===== src/rtl/cube_ctrl_pkg.sv =====
// Shared types and defaults for the LED cube press/mode control slice.
// Holds the FSM state type, default sizing constants and a clog2 helper.
package cube_ctrl_pkg;

  typedef enum logic [0:0] {
    IDLE  = 1'b0,
    WAIT2 = 1'b1
  } state_e;

  localparam int MODE_W      = 3;
  localparam int MODES       = 8;
  localparam int DTAP_WIN    = 3000000;
  localparam int IDLE_CYCLES = 60000000;

  // Minimum width of 1 so a LENGTH of 1 still yields a legal vector.
  function automatic int clog2(input int v);
    int r;
    r = 0;
    while ((1 << r) < v) r++;
    return (r == 0) ? 1 : r;
  endfunction

endpackage


===== src/rtl/press_mode_ctrl_window_timer.sv =====
// Synchronous clear/enable up-counter with a terminal-count flag.
// Saturates at LENGTH-1 so it never wraps while enabled.
module window_timer
  import cube_ctrl_pkg::*;
#(
  parameter int LENGTH = 16
) (
  input  logic clk,
  input  logic rst,
  input  logic clr,
  input  logic en,
  output logic tc
);

  localparam int W = clog2(LENGTH);
  localparam logic [W-1:0] LAST = W'(LENGTH - 1);

  logic [W-1:0] cnt_q;
  logic [W-1:0] cnt_d;

  assign tc = (cnt_q == LAST);

  always_comb begin
    cnt_d = cnt_q;
    if (clr) begin
      cnt_d = '0;
    end else if (en && !tc) begin
      cnt_d = cnt_q + 1'b1;
    end
  end

  always_ff @(posedge clk) begin
    if (rst) begin
      cnt_q <= '0;
    end else begin
      cnt_q <= cnt_d;
    end
  end

endmodule


===== src/rtl/press_mode_ctrl.sv =====
// Single-press / double-tap classifier driving the animation mode index.
// Define AUTO_CYCLE_EN to add an idle auto-advance timer.
module press_mode_ctrl
  import cube_ctrl_pkg::*;
#(
  parameter int MODES       = cube_ctrl_pkg::MODES,
  parameter int DTAP_WIN    = cube_ctrl_pkg::DTAP_WIN,
  parameter int IDLE_CYCLES = cube_ctrl_pkg::IDLE_CYCLES,
  parameter int MODE_W      = cube_ctrl_pkg::MODE_W
) (
  input  logic              clk_high,
  input  logic              rst,
  input  logic              press_pulse,
  output logic [MODE_W-1:0] mode,
  output logic              mode_change,
  output logic              double_tap,
  output logic              busy
);

  localparam logic [MODE_W-1:0] LAST_MODE = MODE_W'(MODES - 1);

  state_e            state_q, state_d;
  logic [MODE_W-1:0] mode_q, mode_d;
  logic              mc_q, mc_d;
  logic              dt_q, dt_d;
  logic              win_tc;
  logic              auto_adv;
  logic [MODE_W-1:0] mode_next;

  assign mode_next = (mode_q == LAST_MODE) ? '0 : mode_q + 1'b1;

  window_timer #(
    .LENGTH(DTAP_WIN)
  ) u_win (
    .clk(clk_high),
    .rst(rst),
    .clr(state_q == IDLE),
    .en (state_q == WAIT2),
    .tc (win_tc)
  );

`ifdef AUTO_CYCLE_EN
  logic idle_tc;

  // Restarts on expiry, on any press, and whenever a gesture is open.
  window_timer #(
    .LENGTH(IDLE_CYCLES)
  ) u_idle (
    .clk(clk_high),
    .rst(rst),
    .clr(press_pulse || (state_q != IDLE) || idle_tc),
    .en (state_q == IDLE),
    .tc (idle_tc)
  );

  assign auto_adv = idle_tc && (state_q == IDLE);
`else
  assign auto_adv = 1'b0;
`endif

  always_comb begin
    state_d = state_q;
    mode_d  = mode_q;
    mc_d    = 1'b0;
    dt_d    = 1'b0;
    unique case (state_q)
      IDLE: begin
        if (press_pulse) begin
          state_d = WAIT2;
        end else if (auto_adv) begin
          mode_d = mode_next;
          mc_d   = 1'b1;
        end
      end
      WAIT2: begin
        // A press on the terminal cycle still counts as a double tap.
        if (press_pulse) begin
          state_d = IDLE;
          mode_d  = '0;
          mc_d    = 1'b1;
          dt_d    = 1'b1;
        end else if (win_tc) begin
          state_d = IDLE;
          mode_d  = mode_next;
          mc_d    = 1'b1;
        end
      end
      default: state_d = IDLE;
    endcase
  end

  always_ff @(posedge clk_high) begin
    if (rst) begin
      state_q <= IDLE;
      mode_q  <= '0;
      mc_q    <= 1'b0;
      dt_q    <= 1'b0;
    end else begin
      state_q <= state_d;
      mode_q  <= mode_d;
      mc_q    <= mc_d;
      dt_q    <= dt_d;
    end
  end

  assign mode        = mode_q;
  assign mode_change = mc_q;
  assign double_tap  = dt_q;
  assign busy        = (state_q == WAIT2);

endmodule


===== config.mk =====
export PLATFORM = asap7
export DESIGN_NAME = press_mode_ctrl
export DESIGN_NICKNAME = d
export VERILOG_FILES = /design/src/rtl/cube_ctrl_pkg.sv /design/src/rtl/press_mode_ctrl_window_timer.sv /design/src/rtl/press_mode_ctrl.sv
export SDC_FILE = /design/constraint.sdc
export NUM_CORES = 1
export LEC_CHECK = 0
export BUFFER_PORTS_ARGS = -buffer_cell BUFx2_ASAP7_75t_R
export CAP_MARGIN = 10
export CORE_MARGIN = 2
export CORE_UTILIZATION = 55
export CORNER = BC
export CTS_BUF_LIST = BUFx4_ASAP7_75t_R BUFx8_ASAP7_75t_R
export CTS_CLUSTER_SIZE = 16
export DETAILED_ROUTE_END_ITERATION = 8
export GPL_TIMING_DRIVEN = 0
export HOLD_SLACK_MARGIN = 2.0
export PLACE_DENSITY = 0.75
export SLEW_MARGIN = 20
export SYNTH_ARGS = -nofsm -noshare
export SYNTH_HDL_FRONTEND = slang
export SYNTH_SLANG_ARGS = --single-unit

===== constraint.sdc =====
# times in ps, capacitances in fF
create_clock -name clk_high -period 465 [get_ports clk_high]
set_input_delay 93 -clock clk_high [delete_from_list [all_inputs] [get_ports clk_high]]
set_output_delay 93 -clock clk_high [all_outputs]
set_load 0.5 [all_outputs]

==> metrics.cfg, run 1 <==
[worst_setup_path]
r2r-end = u_win.cnt_q[0]
cp.required_ps = 372
r2r_start = u_win.cnt_q[1]
rr_worst_depth = 6
critPathKind = flip-flop to primary output
cp-end-kind = primary output
cp-start-kind = flip-flop
critPathCapture = busy
regToRegSetupSlack_ps = 257
critical_path.max_fanout = 10
crit_arrival_ps = 134
startpoint = busy

[clock_tree]
cts_buffers = 3
clk_pin_slew_ps = 22
postCtsHoldBufs = 0
cts-root-buf = BUFx4
cts_sinks = 28
clk_latency_ps = 42
cts_max_level = 1
cts_setup_buffers = 0
cts_resized = 0
cts_tree = done
cts_buffer_depth = 2

[timing]
tns_ps = 0
setup_violations = 0
relSlewSlack_pct = 86.7
clock_skew_ps = 3.44
fmax_ghz = 4.41
worst_pin_slew_ps = 42.5
rsz0062_at_grt = no
final.min_clock_period_ps = 227
slew_violations = 0
post-route-period-util_pct = 48.8
whs_ps = 38.5
hold_viol_final = 0

[global_route]
grt_usage_pct = 4.16
grt_overflow = 0
grt_max_degree = 16
first_global_vias = 1351
grt_pass1_wl_um = 570

[die]
initial_core_util_pct = 57.1
core-area_sq_um = 35.9
die_w_um = 10.1
num_io_pins = 9
rows = 22
die-area_sq_um = 102
die_h_um = 10.1

[synthesis]
yosysWarnings = 1
syn_inst = 167
synthArstFlopShare_pct = 0
yosysUniqueCellTypes = 26
syn_area_per_cell_sq_um = 0.123
ys_ff_latch = 28
ys.flop_type = DFFHQNx1
synth_seq_area_share_pct = 39.8
syn-cell-area_sq_um = 20.5
synth_nets = 170

[placement]
gp_congestion = 0.476
dpl-instance-area_sq_um = 22.3
port-buffer-count = 7
dp_hpwl_um = 248

[layout]
antenna_cells = 0
fin_nets = 182
area_growth_pct = 11.1
fin_area_sq_um = 22.8
drive_above_1_share_pct = 26.4
final_cell_mix = 28 x DFFHQNx1, 24 x INVx1, 18 x AND3x1, 16 x NAND2x1, 11 x BUFx2
layout_commonest_cell = DFFHQNx1

[status]
status = completed

[drt]
postRouteAntennaNets = 0
route.m4.wl_um = 17
wl_m2_um = 140
routedWlPerCell_um = 1.45
drc = 0
wl_m3_um = 159
first_pass_iters = 2
via_count = 1401
drt_wl_total_um = 321
drtIter0Drc = 63
via_per_inst = 6.31
dr.max_layer_used = M5

[power_and_ir_drop]
p_leak_nw = 13.7
pwr_density_cell_nw_per_um2 = 6690
p_total_w = 0.000152
ir_worst_vdd_mv = 2.47

[flow_run]
cap_violations = 0

[worst_hold_path]
hp-class = flip-flop to flip-flop
whs_path_depth = 1

==> where the power goes <==
part           internal (W)  leakage [nW]  switching (W)
combinational    0.00000320          8.73     0.00000543
clock             0.0000253         0.381      0.0000275
sequential        0.0000907          4.61    0.000000255
total              0.000119          13.7      0.0000332
==> cell type report <==
class | instances | area, sq um
fill | 202 | 13.1
tap | 44 | 1.28
sequential | 28 | 8.16
timing repair buffer | 7 | 0.510
multi-input combinational | 110 | 10.9
buffer | 5 | 0.379
inverter | 24 | 1.05
clock buffer | 4 | 0.481
==> layer usage <==
layer / GRT usage (%) / vias to the layer above
M2: 9.53 / 772
M4: 1.09 / 4
M5: 0.746 / 0
M6: 0 / 0
M1: - / 588
M3: 8.62 / 37
M7: 0 / -
==> worst max-delay path, cell delays in order (launching register included) <==
cell	delay, ps
DFFHQNx1	38
BUFx2	24
INVx1	14
BUFx2	16
==> how the worst min path moves through the flow <==
stage	to	slack [ps]	startpoint
after CTS	u_win.cnt_q[1]	39	u_win.cnt_q[1]
after detailed placement	u_win.cnt_q[1]	38	u_win.cnt_q[1]
final	u_win.cnt_q[1]	39	u_win.cnt_q[1]
after global routing	u_win.cnt_q[1]	41	u_win.cnt_q[1]
after floorplan	u_win.cnt_q[1]	36	u_win.cnt_q[1]
after global placement	u_win.cnt_q[1]	38	u_win.cnt_q[1]
==> registers in the layout, summed over array words and instances (netlist names) <==
name,cells
u_win.cnt_q,22
mode,3
busy,1
double_tap,1
mode_change,1
==> cell families (layout without fill, tap and decap cells) <==
family / count (synthesis) / after routing / share of synthesized area [%]
compound gates: 25 / 25 / 13.8
simple gates: 83 / 83 / 37.9
flops: 28 / 28 / 39.8
xor+xnor: 2 / 2 / 1.56
buf+inv: 29 / 40 / 6.96
==> cell usage after synthesis, types with 2 or more instances <==
master | instances | area share, %
AND3x1 | 18 | 7.7
NAND2x1 | 16 | 6.8
INVx1 | 24 | 5.1
BUFx2 | 4 | 1.4
OA211x2 | 2 | 1.1
OR3x4 | 3 | 1.9
OR5x1 | 6 | 3.4
AO21x1 | 8 | 3.4
NOR2x1 | 10 | 4.3
OA21x2 | 4 | 2.0
OR2x2 | 10 | 4.3
DFFHQNx1 | 28 | 40
AND2x2 | 5 | 2.1
AOI21x1 | 3 | 1.7
OR3x1 | 7 | 3.0
AO221x2 | 2 | 1.6
OAI21x1 | 4 | 2.3
OR4x1 | 5 | 2.5
==> through the flow <==
step	setup slack [ps]	instances	utilization, %
floorplan	261	167	-
global placement	254	218	62.1
detailed placement	253	218	62.1
CTS	237	222	63.5
global route	233	222	63.5
finish	238	222	63.5
Note: power is estimated with default switching activity, not from simulation.
==> run 2, diff against run 1 <==
- PLACE_DENSITY: 0.75 -> 0.78
- clock period: 465 -> 190 ps (I/O delays scaled with it)
==> run 2 against run 1 <==
Effect of this change: the run now ends with negative setup slack unresolved; die area is the same; cell count grew 4.1%; worst setup slack lost 250 ps; power grew 150%; via count grew 5.6%; largest power group unchanged; highest routed layer unchanged.
==> metrics.cfg, run 2 (synthesis gave the netlist of run 1 again) <==
[timing]
relSlewSlack_pct = 86.0  ; -0.70 points
setup_violations = 12  ; +12
worst_slack_ps = -10.5  ; -249 ps
worst_pin_slew_ps = 44.8  ; +2.23 ps
clock_skew_ps = 2.52  ; -0.917 ps
hold_viol_final = 0  ; unchanged
post-route-period-util_pct = 106
tns_ps = -44.1  ; -44.1 ps
final.min_clock_period_ps = 201
fmax_ghz = 4.99
rsz0062_at_grt = yes
slew_violations = 0  ; unchanged

[placement]
place_ws_ps = -23.7  ; -277 ps
dp_hpwl_um = 259  ; +4.6%
port-buffer-count = 7  ; unchanged
gp_congestion = 0.519  ; +9.0%

[drt]
drt_wl_total_um = 351  ; +9.3%
via_per_inst = 6.40  ; +1.5%
drc = 0  ; unchanged
postRouteAntennaNets = 0  ; unchanged
via_count = 1479  ; +5.6%
routedWlPerCell_um = 1.52  ; +5.1%
drtIter0Drc = 45  ; -29%
first_pass_iters = 4  ; +2

[die]
core-area_sq_um = 35.9  ; unchanged
die_h_um = 10.1  ; unchanged
initial_core_util_pct = 57.1  ; unchanged
rows = 22  ; unchanged
die-area_sq_um = 102  ; unchanged
die_w_um = 10.1  ; unchanged
num_io_pins = 9  ; unchanged

[global_route]
first_global_vias = 1393  ; +3.1%
grt_overflow = 0  ; unchanged
grt_usage_pct = 4.32  ; +0.15 points
grt_max_degree = 16  ; unchanged
grt_pass1_wl_um = 587  ; +3.0%

[power_and_ir_drop]
p_int_w = 0.000295  ; +150%
p_seq_share_pct = 59.0  ; -0.7 points
swShare_pct = 21.9  ; +0.18 points
pwr_density_cell_nw_per_um2 = 15800  ; +140%
ir_worst_vdd_mv = 5.25  ; +110%
p_clk_share_pct = 34.2  ; -0.4 points
p_leak_nw = 15.4  ; +12%
pwr-share-comb_pct = 6.8  ; +1.1 points
power_switching_w = 0.0000828  ; +150%

[layout]
multiInputGateArea_sq_um = 11.1  ; +1.7%
antenna_cells = 0  ; unchanged
drive_above_1_share_pct = 32.1  ; +5.7 points
nFillCells = 200  ; -0.99%
largest_reg_flops = 22  ; unchanged
area_growth_pct = 16.4
fin_nets = 191  ; +4.9%
largest-register = u_win.cnt_q
layout_commonest_cell = DFFHQNx1
final_cell_mix = 28 x DFFHQNx1, 24 x INVx1, 18 x AND3x1, 13 x NAND2x1, 11 x BUFx2
regArea_sq_um = 8.16  ; unchanged

[worst_setup_path]
critical_path.max_fanout = 4  ; -6
cp-start-kind = flip-flop
critPathKind = flip-flop to flip-flop
crit_arrival_ps = 242  ; +108 ps
cp-end-kind = flip-flop
cp.required_ps = 232  ; -140 ps

[clock_tree]
clk_latency_ps = 41  ; about the same
cts_sinks = 28  ; unchanged
cts-root-buf = BUFx4
postCtsHoldBufs = 0  ; unchanged
cts_tree = done
cts_buffer_depth = 2  ; unchanged
clk_pin_slew_ps = 22  ; about the same
cts_buffers = 3  ; unchanged
cts_max_level = 1  ; unchanged

[flow_run]
cap_violations = 0  ; unchanged

[status]
status = finished, violations left
violations = negative setup slack

[worst_hold_path]
hp-class = input pin to flip-flop

[run 2: cell types whose count changed in the layout (fill, tap and decap cells not counted), sizes merged]
cell  delta
BUF      +9
[run 2: worst paths after layout]
kind,slack (ps),cells past startpoint,startpoint,to
setup / recovery,-11,5,u_win.cnt_q[0],mode[1]
hold reg to reg,48,2,u_win.cnt_q[1],u_win.cnt_q[1]
setup reg to reg,-11,5,u_win.cnt_q[0],mode[1]
hold / removal,15,2,press_pulse,double_tap
[run 2: stage by stage]
step	util [%]	hold WS (ps)	cell area, sq um	std cells	total power, W
6_report	66.5	14.7	23.9	231	0.000378
5_1_grt	66.5	14.4	23.9	231	0.000386
4_1_cts	65.3	14.9	23.5	228	0.000376
3_5_place_dp	62.5	38.1	22.5	218	0.000254
3_3_place_gp	62.5	37.6	22.5	218	0.000254
2_1_floorplan	-	36.2	20.7	167	0.000250
[run 2: what timing repair did]
| action | 4_1_cts | 5_1_grt |
|---|---|---|
| cloned | 1 | 0 |
| gates resized for setup | 1 | 4 |
| setup buffers | 5 | 3 |
| setup endpoints to repair | 23 | 24 |
| pin swaps | 4 | 9 |
[run 2: critical path, stage by stage, from the launching register on]
cell      delay, ps
DFFHQNx1         43
OR4x2            37
OR5x1            29
OR5x2            41
AO21x1           23
AO221x2          26
[run 2: layout make-up]
cell class	instances	area share (%)
plain buffers	5	1.83
repair buffers	16	5.67
inverters	24	4.39
multi-input cells	110	46.6
clock buffers	4	2.01
well taps	44	5.37
flip-flops and latches	28	34.2
[run 2: power groups by stage]
stage / registers (W) / clock network (W) / logic, W
global route: 0.000223 / 0.000136 / 0.0000268
floorplan: 0.000232 / 0 / 0.0000181
CTS: 0.000223 / 0.000129 / 0.0000245
finish: 0.000223 / 0.000129 / 0.0000258
global placement: 0.000232 / 0 / 0.0000223
detailed placement: 0.000232 / 0 / 0.0000225
[run 2: metal layers]
layer / global-route usage (%) / wire length, um / vias to the layer above
M7: 0 / 0 / -
M6: 0 / 0 / 0
M3: 8.99 / 180 / 75
M5: 1.08 / 6 / 0
M1: - / - / 606
M2: 9.50 / 140 / 788
M4: 1.21 / 25 / 10
